$ cat config.mk
export PLATFORM = ihp-sg13g2
export DESIGN_NAME = fetch_decode_ctrl
export DESIGN_NICKNAME = d
export VERILOG_FILES = /design/src/rtl/fetch_decode_ctrl.sv
export SDC_FILE = /design/constraint.sdc
export NUM_CORES = 1
export LEC_CHECK = 0
export BUFFER_PORTS_ARGS = -buffer_cell sg13g2_buf_4
export CAP_MARGIN = 20
export CORE_AREA = 20 20 105 108
export DETAILED_ROUTE_END_ITERATION = 10
export DIE_AREA = 0 0 125 128
export REMOVE_ABC_BUFFERS = 1
export SLEW_MARGIN = 15
export SYNTH_ARGS = -nofsm -noshare
export SYNTH_HDL_FRONTEND = slang
export SYNTH_SLANG_ARGS = --single-unit
$ cat constraint.sdc
create_clock -name Clk -period 1.95 [get_ports Clk]
set_input_delay 0.585 -clock Clk [delete_from_list [all_inputs] [get_ports Clk]]
set_output_delay 0.585 -clock Clk [all_outputs]
set_load 0.05 [all_outputs]
$ cat src/rtl/fetch_decode_ctrl.sv
// Fetch/decode/execute control FSM for a 16-bit-instruction datapath.
// Optional FDC_INSTR_CNT_EN adds a saturating 16-bit instr_cnt port.
module fetch_decode_ctrl #(
  parameter int DADDR_W = 8,
  parameter int RADDR_W = 4
) (
  input  logic               Clk,
  input  logic               Reset,
  input  logic [15:0]        IR,
  output logic               PC_clr,
  output logic               PC_up,
  output logic               IR_ld,
  output logic [DADDR_W-1:0] D_addr,
  output logic               D_wr,
  output logic               RF_s,
  output logic [RADDR_W-1:0] RF_W_addr,
  output logic [RADDR_W-1:0] RF_Ra_addr,
  output logic [RADDR_W-1:0] RF_Rb_addr,
  output logic               RF_W_wr,
  output logic               RF_Ra_rd,
  output logic               RF_Rb_rd,
  output logic [2:0]         ALU_s0,
  output logic               halt,
  output logic [3:0]         state_dbg
`ifdef FDC_INSTR_CNT_EN
  ,
  output logic [15:0]        instr_cnt
`endif
);

  typedef enum logic [3:0] {
    S_INIT, S_FETCH, S_DECODE, S_NOOP, S_LOAD_A,
    S_LOAD_B, S_STORE, S_ADD, S_SUB, S_HALT
  } state_t;

  typedef struct packed {
    logic               pc_clr;
    logic               pc_up;
    logic               ir_ld;
    logic [DADDR_W-1:0] d_addr;
    logic               d_wr;
    logic               rf_s;
    logic [RADDR_W-1:0] w_addr;
    logic [RADDR_W-1:0] ra_addr;
    logic [RADDR_W-1:0] rb_addr;
    logic               w_wr;
    logic               ra_rd;
    logic               rb_rd;
    logic [2:0]         alu;
    logic               halt;
  } ctl_t;

  state_t state, state_nxt;
  ctl_t   ctl;

  function automatic state_t next_of(input state_t s, input logic [15:0] ir);
    state_t n;
    case (s)
      S_INIT:   n = S_FETCH;
      S_FETCH:  n = S_DECODE;
      S_DECODE: begin
        case (ir[15:12])
          4'h1:    n = S_STORE;
          4'h2:    n = S_LOAD_A;
          4'h3:    n = S_ADD;
          4'h4:    n = S_SUB;
          4'h5:    n = S_HALT;
          default: n = S_NOOP;
        endcase
      end
      S_LOAD_A: n = S_LOAD_B;
      S_HALT:   n = S_HALT;
      default:  n = S_FETCH;
    endcase
    return n;
  endfunction

  // Control word for a state; IR is the instruction register, stable from DECODE through execute.
  function automatic ctl_t decode(input state_t s, input logic [15:0] ir);
    ctl_t c;
    c = '0;
    case (s)
      S_INIT:  c.pc_clr = 1'b1;
      S_FETCH: begin
        c.ir_ld = 1'b1;
        c.pc_up = 1'b1;
      end
      S_STORE: begin
        c.d_addr  = DADDR_W'(ir[7:0]);
        c.ra_addr = RADDR_W'(ir[11:8]);
        c.ra_rd   = 1'b1;
        c.d_wr    = 1'b1;
      end
      S_LOAD_A: begin
        c.d_addr = DADDR_W'(ir[7:0]);
        c.rf_s   = 1'b1;
      end
      S_LOAD_B: begin
        c.d_addr = DADDR_W'(ir[7:0]);
        c.rf_s   = 1'b1;
        c.w_addr = RADDR_W'(ir[11:8]);
        c.w_wr   = 1'b1;
      end
      S_ADD, S_SUB: begin
        c.ra_addr = RADDR_W'(ir[11:8]);
        c.rb_addr = RADDR_W'(ir[7:4]);
        c.w_addr  = RADDR_W'(ir[3:0]);
        c.ra_rd   = 1'b1;
        c.rb_rd   = 1'b1;
        c.w_wr    = 1'b1;
        c.alu     = (s == S_ADD) ? 3'b001 : 3'b010;
      end
      S_HALT:  c.halt = 1'b1;
      default: ;
    endcase
    return c;
  endfunction

  assign state_nxt = next_of(state, IR);

  // Outputs are registered alongside the state so they always match the state register.
  always_ff @(posedge Clk or posedge Reset) begin
    if (Reset) begin
      state <= S_INIT;
      ctl   <= decode(S_INIT, 16'h0000);
    end else begin
      state <= state_nxt;
      ctl   <= decode(state_nxt, IR);
    end
  end

  assign PC_clr     = ctl.pc_clr;
  assign PC_up      = ctl.pc_up;
  assign IR_ld      = ctl.ir_ld;
  assign D_addr     = ctl.d_addr;
  assign D_wr       = ctl.d_wr;
  assign RF_s       = ctl.rf_s;
  assign RF_W_addr  = ctl.w_addr;
  assign RF_Ra_addr = ctl.ra_addr;
  assign RF_Rb_addr = ctl.rb_addr;
  assign RF_W_wr    = ctl.w_wr;
  assign RF_Ra_rd   = ctl.ra_rd;
  assign RF_Rb_rd   = ctl.rb_rd;
  assign ALU_s0     = ctl.alu;
  assign halt       = ctl.halt;
  assign state_dbg  = state;

`ifdef FDC_INSTR_CNT_EN
  always_ff @(posedge Clk or posedge Reset) begin
    if (Reset)
      instr_cnt <= '0;
    else if (state == S_DECODE && instr_cnt != 16'hFFFF)
      instr_cnt <= instr_cnt + 16'd1;
  end
`endif

endmodule

==> flow_summary.toml, run 1 <==
[placement]
dp_cells = 172
gp_congestion = 0.558
port_buffers = 52
hpwl_mm = 4.05
postPlaceCellArea_mm2 = 0.00317

[final_layout]
final_cells = 187
final_net_count = 201
syn_to_final_growth_pct = 37.8
diodes = 0
most-common-layout-cells = "buf_4 (61), dfrbpq_1 (34), inv_1 (17)"
final_cell_area_mm2 = 0.00333
mostFrequentLayoutCell = "buf_4"
finish.utilization_pct = 47.4
layout-drive-gt1-share_pct = 34.8

[global_routing]
antenna_found_initial = 0
grt_max_degree = 9
grt_pass1_vias = 1053
grt_remaining_overflow = 0
grt_first_pass_wirelength_mm = 7.39
track_usage_pct = 4.55

[synth]
syn_area_mm2 = 0.00242
synth_comb_area_leader = "simple AND/OR/NAND/NOR gates"
syn_inst = 118
synth_top_area_share_pct = 68.9
ys_seq_elements = 34
yosysSeqAreaShare_pct = 68.9
synthMuxAreaShare_pct = 0.751
avgSynthCellArea_um2 = 20.5
yosysUniqueCellTypes = 24
synth-compound-area-share_pct = 7.28
synthTopCellsByArea = "dfrbpq_1 (69%), and2_1 (4.9%), nor2b_1 (3.8%)"
yosysTopAreaCell = "dfrbpq_1"
yosys_warnings = 1
synth_simple_gate_area_share_pct = 17.4
synth_xor_area_share_pct = 0.601

[detailed_routing]
routed-wl-metal4_um = 21
drt_iter0_drc = 34
num_vias = 968
ant_nets = 0
first_pass_iters = 4
wl_mm = 4.88
wl_metal3_mm = 2.31
wl_metal2_mm = 2.55
wl_per_cell_um = 26.1
drcViolationCount = 0
vias_per_cell = 5.18

[timing]
slew_headroom_pct = 89.2
finalSetupViolCount = 0
rsz0062_at_grt = "no"
hold_violations = 0
post-route-min-period_ns = 1.33
fin_hold_ws_ns = 0.320
final-max-slew-violation-count = 0
tightest_slew_ns = 0.270
final.setup.tns_ns = 0
drv_fanout = 0
fmax_mhz = 749
period_share_pct = 68.4
fin_worst_skew_ns = 0.00347

[clocking]
root_buffer = "buf_4"
cts_setup_buffers = 0
ctsResizeCount = 0
ctsHoldBuffers = 0
cts_inserted_buffers = 9
cts_sinks = 34
htree_num_levels = 3
clkTransAtPathRegs_ns = 0.04
clockBufferDepth = 2
cts_tree = "built"
insertion_delay_ns = 0.22

[critical_path]
crit_required_ns = 2.05
startpoint_type = "primary input"
critPathKind = "primary input to flip-flop"
cp_max_fo = 7
crit_arrival_ns = 1.44
cp-end-kind = "flip-flop"

[die]
start_util_pct = 34.4
die_h_um = 128
rows = 22
die_w_um = 125
fp.dieArea_mm2 = 0.0160
core_mm2 = 0.00703
tap_cells = 0
io_pins = 54

[power]
vdd_ir_drop_max_uv = 3570
p_leak_nw = 254
cellPowerDensity_mw_per_mm2 = 545

[min_path]
holdCritPathClass = "flip-flop to flip-flop"

[run_status]
outcome = "complete, no violations"

[job]
maxCapViolCount = 0
==> per-layer routing <==
metal	vias to the layer above	global-route usage (%)	part of all wire (%)
Metal5	-	0	0
Metal4	0	0	0.43
Metal3	6	7.55	47
Metal2	425	11.2	52
Metal1	537	-	-
==> final timing paths <==
check                             start       endpoint  slack, ns  cells after the start
min in group asynchronous         Reset        RF_W_wr       0.71                      2
max                              IR[14]        RF_W_wr       0.62                      7
min reg2reg                state_dbg[2]   state_dbg[3]       0.32                      1
min                        state_dbg[2]   state_dbg[3]       0.32                      1
max in group asynchronous         Reset      D_addr[0]       0.96                      3
max reg2reg                state_dbg[3]  RF_Rb_addr[3]       0.78                      6
==> report_power, final <==
part           internal [mW]  switching (mW)
registers               1.04          0.0329
logic                  0.145           0.260
clock network          0.178           0.157
==> critical path, cell delays in order <==
cell     delay, ns
buf_4         0.07
nor2b_1       0.14
a22oi_1       0.11
and2_1        0.16
a21oi_2       0.13
buf_1         0.16
nand2_1       0.07
==> registers in the layout, summed over array words and instances, names as in the netlist <==
| signal | count |
|---|---|
| D_addr | 8 |
| RF_Ra_addr | 4 |
| RF_Rb_addr | 4 |
| RF_W_addr | 4 |
| state_dbg | 4 |
| ALU_s0 | 2 |
| D_wr | 1 |
| IR_ld | 1 |
| PC_clr | 1 |
| RF_Ra_rd | 1 |
| RF_Rb_rd | 1 |
| RF_W_wr | 1 |
| RF_s | 1 |
| halt | 1 |
==> layout make-up <==
cell class | instances | area (µm²)
Clock buffer | 9 | 131
Clock inverter | 6 | 32.7
Fill cell | 413 | 3690
Inverter | 11 | 59.9
Multi-Input combinational cell | 67 | 630
Sequential cell | 34 | 1670
Tie cell | 2 | 14.5
Timing Repair Buffer | 58 | 798
==> metrics by stage <==
step | setup slack, ns | total power, mW
floorplan | 0.568 | 1.33
global route | 0.555 | 1.89
detailed placement | 0.385 | 1.50
CTS | 0.628 | 1.83
finish | 0.616 | 1.82
global placement | 0.429 | 1.49
==> cells in the mapped netlist <==
cell and number:
tiehi 1, or2_1 1, buf_2 1, xor2_1 1, and2_1 13, nand2_1 10, buf_1 2, nand4_1 2
a22oi_1 2, nand3_1 1, a21o_1 2, and3_1 1, nor3_1 4, tielo 1, a21oi_2 2, buf_8 1
a21oi_1 5, nor2b_1 10, inv_1 11, nor2_2 2, nor2_1 4, dfrbpq_1 34, mux2_1 1, o21ai_1 6
==> cell families (layout without fill, tap and decap cells) <==
group	after synthesis	in the layout
flip-flops	34	34
multiplexers	1	1
AND/OR/NAND/NOR	48	48
XOR/XNOR	1	1
AO/OA/AOI/OAI	17	17
other	2	2
buffers and inverters	15	84
Note: power is estimated with default switching activity, not from simulation.
==> run 2, diff against run 1 <==
- clock period: 1.95 -> 1.4 ns (I/O delays scaled with it)
==> flow_summary.toml, run 2 (same netlist as run 1, synthesis figures left out) <==
[timing]
drv_fanout = 0
period_share_pct = 79.4
final-max-slew-violation-count = 0
post-route-min-period_ns = 1.11
finalSetupViolCount = 0
rsz0062_at_grt = "no"
tightest_slew_ns = 0.218
hold_violations = 0
final.setup.tns_ns = 0
finalWorstSetupSlack_ns = 0.289
fin_worst_skew_ns = 0.00247
slew_headroom_pct = 91.3
fmax_mhz = 900

[critical_path]
reg2reg_slack_ns = 0.29
cp-end-kind = "flip-flop"
reg2reg_depth = 6
rr_startpoint = "state_dbg[0]"
startpoint_type = "flip-flop"
crit_path_cell_trace = "nor2b_1 -> a21oi_1 -> a21oi_1 -> a21oi_2 -> buf_2 -> nor2b_1"
cpPeakStageDelay_ns = 0.21
regToRegEndpoint = "RF_Rb_addr[2]"
crit_required_ns = 1.50
cp_max_fo = 6
cp_slowest_cell = "dfrbpq_1"
crit_arrival_ns = 1.21
critPathKind = "flip-flop to flip-flop"

[min_path]
hold_depth = 1
hold_end = "state_dbg[3]"
holdCritPathClass = "flip-flop to flip-flop"
hp-start = "state_dbg[2]"

[final_layout]
diodes = 0
mostFrequentLayoutCell = "buf_4"
fillers = 428
regArea_mm2 = 0.00167
largest_reg_flops = 8
layout-drive-gt1-share_pct = 34.9
multi_input_comb_area_um2 = 630
syn_to_final_growth_pct = 38.5
most-common-layout-cells = "buf_4 (61), dfrbpq_1 (34), inv_1 (17)"
final_net_count = 203

[power]
p_leak_nw = 250
cellPowerDensity_mw_per_mm2 = 759
vdd_ir_drop_max_uv = 5500

[clocking]
ctsHoldBuffers = 0
htree_num_levels = 3
clockBufferDepth = 2
root_buffer = "buf_4"
cts_inserted_buffers = 9
clkTransAtPathRegs_ns = 0.04
ctsResizeCount = 0
cts_setup_buffers = 0
insertion_delay_ns = 0.22
cts_sinks = 34
cts_tree = "built"

[die]
core_mm2 = 0.00703
tap_cells = 0
die_w_um = 125
fp.dieArea_mm2 = 0.0160
rows = 22
io_pins = 54
die_h_um = 128
start_util_pct = 34.4

[global_routing]
grt_first_pass_wirelength_mm = 7.71
grt_pass1_vias = 1103
antenna_found_initial = 0
grt_remaining_overflow = 0
grt_max_degree = 9
track_usage_pct = 4.68

[detailed_routing]
vias_per_cell = 5.23
drcViolationCount = 0
drt_iter0_drc = 18
wl_mm = 4.95
wl_per_cell_um = 26.2
routed-wl-metal4_um = 10
first_pass_iters = 4
wl_metal3_mm = 2.30
wl_metal2_mm = 2.63
num_vias = 989
ant_nets = 0

[placement]
gp_congestion = 0.553
port_buffers = 52
hpwl_mm = 4.13
place_ws_ns = 0.0974

[run_status]
outcome = "complete, no violations"

[job]
maxCapViolCount = 0
## run 2: cell types whose count changed in the layout (fill, tap and decap cells not counted)
cell	delta
buf_2	+1
buf_1	+1
## run 2: power breakdown
| part | switching, mW | internal, mW |
|---|---|---|
| Sequential | 0.0449 | 1.45 |
| Clock | 0.226 | 0.248 |
| Combinational | 0.363 | 0.206 |
| Total | 0.634 | 1.91 |
## run 2: worst max-delay path, delay by kind of cell, from the launching register on
kind / cells / cell delay [ns]
simple gates: 2 / 0.23
flops: 1 / 0.21
buf+inv: 1 / 0.12
compound gates: 3 / 0.43
## run 2: metrics by stage
| stage | cell area (µm²) | util (%) | total power, mW | instances | hold slack (ns) |
|---|---|---|---|---|---|
| finish | 3350 | 47.6 | 2.54 | 189 | 0.319 |
| global route | 3350 | 47.6 | 2.64 | 189 | 0.325 |
| CTS | 3350 | 47.6 | 2.56 | 189 | 0.324 |
| detailed placement | 3180 | 45.3 | 2.09 | 174 | 0.313 |
| global placement | 3180 | 45.3 | 2.09 | 174 | 0.301 |
| floorplan | 2370 | - | 1.85 | 114 | 0.435 |
## run 2: routing by layer
layer / track usage [%] / up-vias / part of all wire, %
Metal1: - / 541 / -
Metal2: 11.7 / 443 / 53
Metal3: 7.59 / 5 / 47
Metal4: 0 / 0 / 0.20
Metal5: 0 / - / 0
## run 2: how the worst max path moves through the flow
stage / startpoint / end / slack [ns] / cells after the start
floorplan: Reset / ALU_s0[0] / 0.18 / 1
global placement: IR[14] / RF_Rb_addr[1] / 0.13 / 7
detailed placement: IR[14] / RF_Rb_addr[1] / 0.1 / 7
CTS: state_dbg[0] / RF_Rb_addr[1] / 0.27 / 6
global route: state_dbg[0] / RF_Rb_addr[2] / 0.14 / 6
finish: state_dbg[0] / RF_Rb_addr[2] / 0.29 / 6
## run 2: layout make-up
cell class | instances | share of cell area [%]
Sequential cell | 34 | 49.8
Timing Repair Buffer | 60 | 24.3
Multi-Input combinational cell | 67 | 18.8
Clock buffer | 9 | 3.90
Inverter | 11 | 1.79
Clock inverter | 6 | 0.976
Tie cell | 2 | 0.434
==> run 3, diff against run 2 <==
- ABC_AREA: default -> 1
- CORE_AREA: 20 20 105 108 -> 20 20 104 107
- DIE_AREA: 0 0 125 128 -> 0 0 124 127
- clock period: 1.4 -> 0.9 ns (I/O delays scaled with it)
==> flow_summary.toml, run 3 <==
[placement]
place_ws_ns = -0.394
gp_congestion = 0.536
hpwl_mm = 3.81
port_buffers = 52
postPlaceCellArea_mm2 = 0.00338

[detailed_routing]
num_vias = 997
first_pass_iters = 4
vias_per_cell = 4.62
wl_per_cell_um = 21.7
wl_mm = 4.69
ant_nets = 0
drcViolationCount = 0
drt_iter0_drc = 67

[die]
core_mm2 = 0.00695
io_pins = 54
tap_cells = 0
rows = 22
die_w_um = 124
start_util_pct = 34.2
die_h_um = 127
fp.dieArea_mm2 = 0.0157

[run_status]
outcome = "finished, violations left"
violations = "negative setup slack"

[clocking]
cts_tree = "built"
cts_sinks = 34
ctsHoldBuffers = 0
clockBufferDepth = 2
clkTransAtPathRegs_ns = 0.04
htree_num_levels = 3
insertion_delay_ns = 0.21
cts_inserted_buffers = 9
root_buffer = "buf_4"

[global_routing]
antenna_found_initial = 0
grt_first_pass_wirelength_mm = 7.15
grt_pass1_vias = 1072
grt_remaining_overflow = 0
grt_max_degree = 9
track_usage_pct = 4.22

[final_layout]
final_net_count = 230
most-common-layout-cells = "buf_4 (60), dfrbpq_1 (31), buf_1 (22)"
syn_to_final_growth_pct = 56.3
diodes = 0
largest_reg_flops = 8
mostFrequentLayoutCell = "buf_4"
layout-drive-gt1-share_pct = 46.3
final_cell_area_mm2 = 0.00371

[critical_path]
startpoint_type = "flip-flop"
crit_required_ns = 0.99
crit_arrival_ns = 1.26
cp-end-kind = "flip-flop"
cp_max_fo = 6
critPathKind = "flip-flop to flip-flop"

[power]
p_seq_share_pct = 55.9
cellPowerDensity_mw_per_mm2 = 1120
p_total_mw = 4.16
vdd_ir_drop_max_uv = 24600
power_frac_clock_pct = 17.1
p_leak_nw = 236
combinationalPowerShare_pct = 27.0
internal_power_mw = 3.15
sw_frac_of_total_pct = 24.4
power.net_switching_mw = 1.02

[timing]
fin_worst_skew_ns = 0.00668
fmax_mhz = 854
finalWorstSetupSlack_ns = -0.271
drv_fanout = 0
rsz0062_at_grt = "yes"
post-route-min-period_ns = 1.17
hold_violations = 0
final.setup.tns_ns = -5.81
slew_headroom_pct = 93.4
fin_hold_ws_ns = 0.215
final-max-slew-violation-count = 0
period_share_pct = 130
tightest_slew_ns = 0.164
finalSetupViolCount = 28

[synth]
synth_commonest_cells = "dfrbpq_1 (34), nand2_1 (22), inv_1 (17), nor2b_1 (12), nor2_1 (6)"
yosysSeqAreaShare_pct = 70.1
synthTopCellsByArea = "dfrbpq_1 (70%), nand2_1 (6.7%), nor2b_1 (4.6%)"
synth_top_area_share_pct = 70.1
yosysTopAreaCell = "dfrbpq_1"
ys_seq_elements = 34
avgSynthCellArea_um2 = 20.0
yosysUniqueCellTypes = 19
syn_inst = 119
syn_area_mm2 = 0.00238
yosys_warnings = 1
synthFlopType = "dfrbpq_1"
yosysMostFrequentCell = "dfrbpq_1"

[min_path]
holdCritPathClass = "primary input to flip-flop"

[job]
maxCapViolCount = 0
==> run 3: worst max-delay path, stage by stage, from the launching register on <==
cell      delay (ns)
dfrbpq_1        0.21
nor2_2          0.07
nand3_1         0.08
buf_4           0.10
o21ai_1         0.14
nand4_1         0.20
nand2_2         0.14
inv_4           0.07
nor2b_2         0.05
==> run 3: area by class of cell <==
cell class / instances / area (µm²)
sequential: 34 / 1670
clock buffer: 9 / 131
multi-input combinational: 63 / 604
inverter: 18 / 116
timing repair buffer: 84 / 1140
tie: 2 / 14.5
clock inverter: 6 / 32.7
fill: 374 / 3230
==> run 3: path summary, 6_finish.rpt <==
kind / startpoint / end / slack (ns) / depth (start not counted)
hold reg to reg: state_dbg[0] / RF_W_addr[1] / 0.52 / 4
hold / removal: IR[6] / D_addr[6] / 0.21 / 2
max in group asynchronous: Reset / RF_Rb_addr[3] / 0.35 / 4
min in group asynchronous: Reset / state_dbg[3] / 0.39 / 3
setup / recovery: state_dbg[3] / RF_Rb_addr[0] / -0.27 / 8
setup reg to reg: state_dbg[3] / RF_Rb_addr[0] / -0.27 / 8
==> run 3: cells by family (layout without fill, tap and decap cells) <==
| family | Yosys count | in the layout | synth area share, % |
|---|---|---|---|
| AOI/OAI and AO/OA | 2 | 2 | 0.763 |
| DFF | 34 | 34 | 70.1 |
| other | 2 | 2 | 0.611 |
| buffers and inverters | 20 | 117 | 4.96 |
| and+or+nand+nor | 61 | 61 | 23.6 |
==> run 3: per-stage QoR <==
stage / std cells / utilization [%]
after floorplan: 117 / -
after global placement: 196 / 48.6
after detailed placement: 196 / 48.6
after CTS: 215 / 52.1
after global routing: 216 / 53.5
final: 216 / 53.5
==> run 3: what timing repair did <==
action                                  4_1_cts  5_1_grt
endpoints found under the setup margin       32       37
resized for setup                            11       16
pin swaps                                     8        8
setup buffers                                 5        3
==> run 3: power groups by stage <==
stage / logic [mW] / registers, mW / clock network [mW]
final: 1.12 / 2.33 / 0.711
after global routing: 1.20 / 2.34 / 0.782
after CTS: 1.03 / 2.31 / 0.729
after detailed placement: 0.941 / 2.33 / 0
after global placement: 0.929 / 2.32 / 0
after floorplan: 0.239 / 2.60 / 0
==> run 3: routing by layer <==
metal	track usage, %	part of all wire [%]	wire [µm]	vias up
Metal5	0	0	0	-
Metal4	0	0.98	46	0
Metal3	6.95	44	2080	10
Metal1	-	-	-	574
Metal2	10.4	55	2570	413
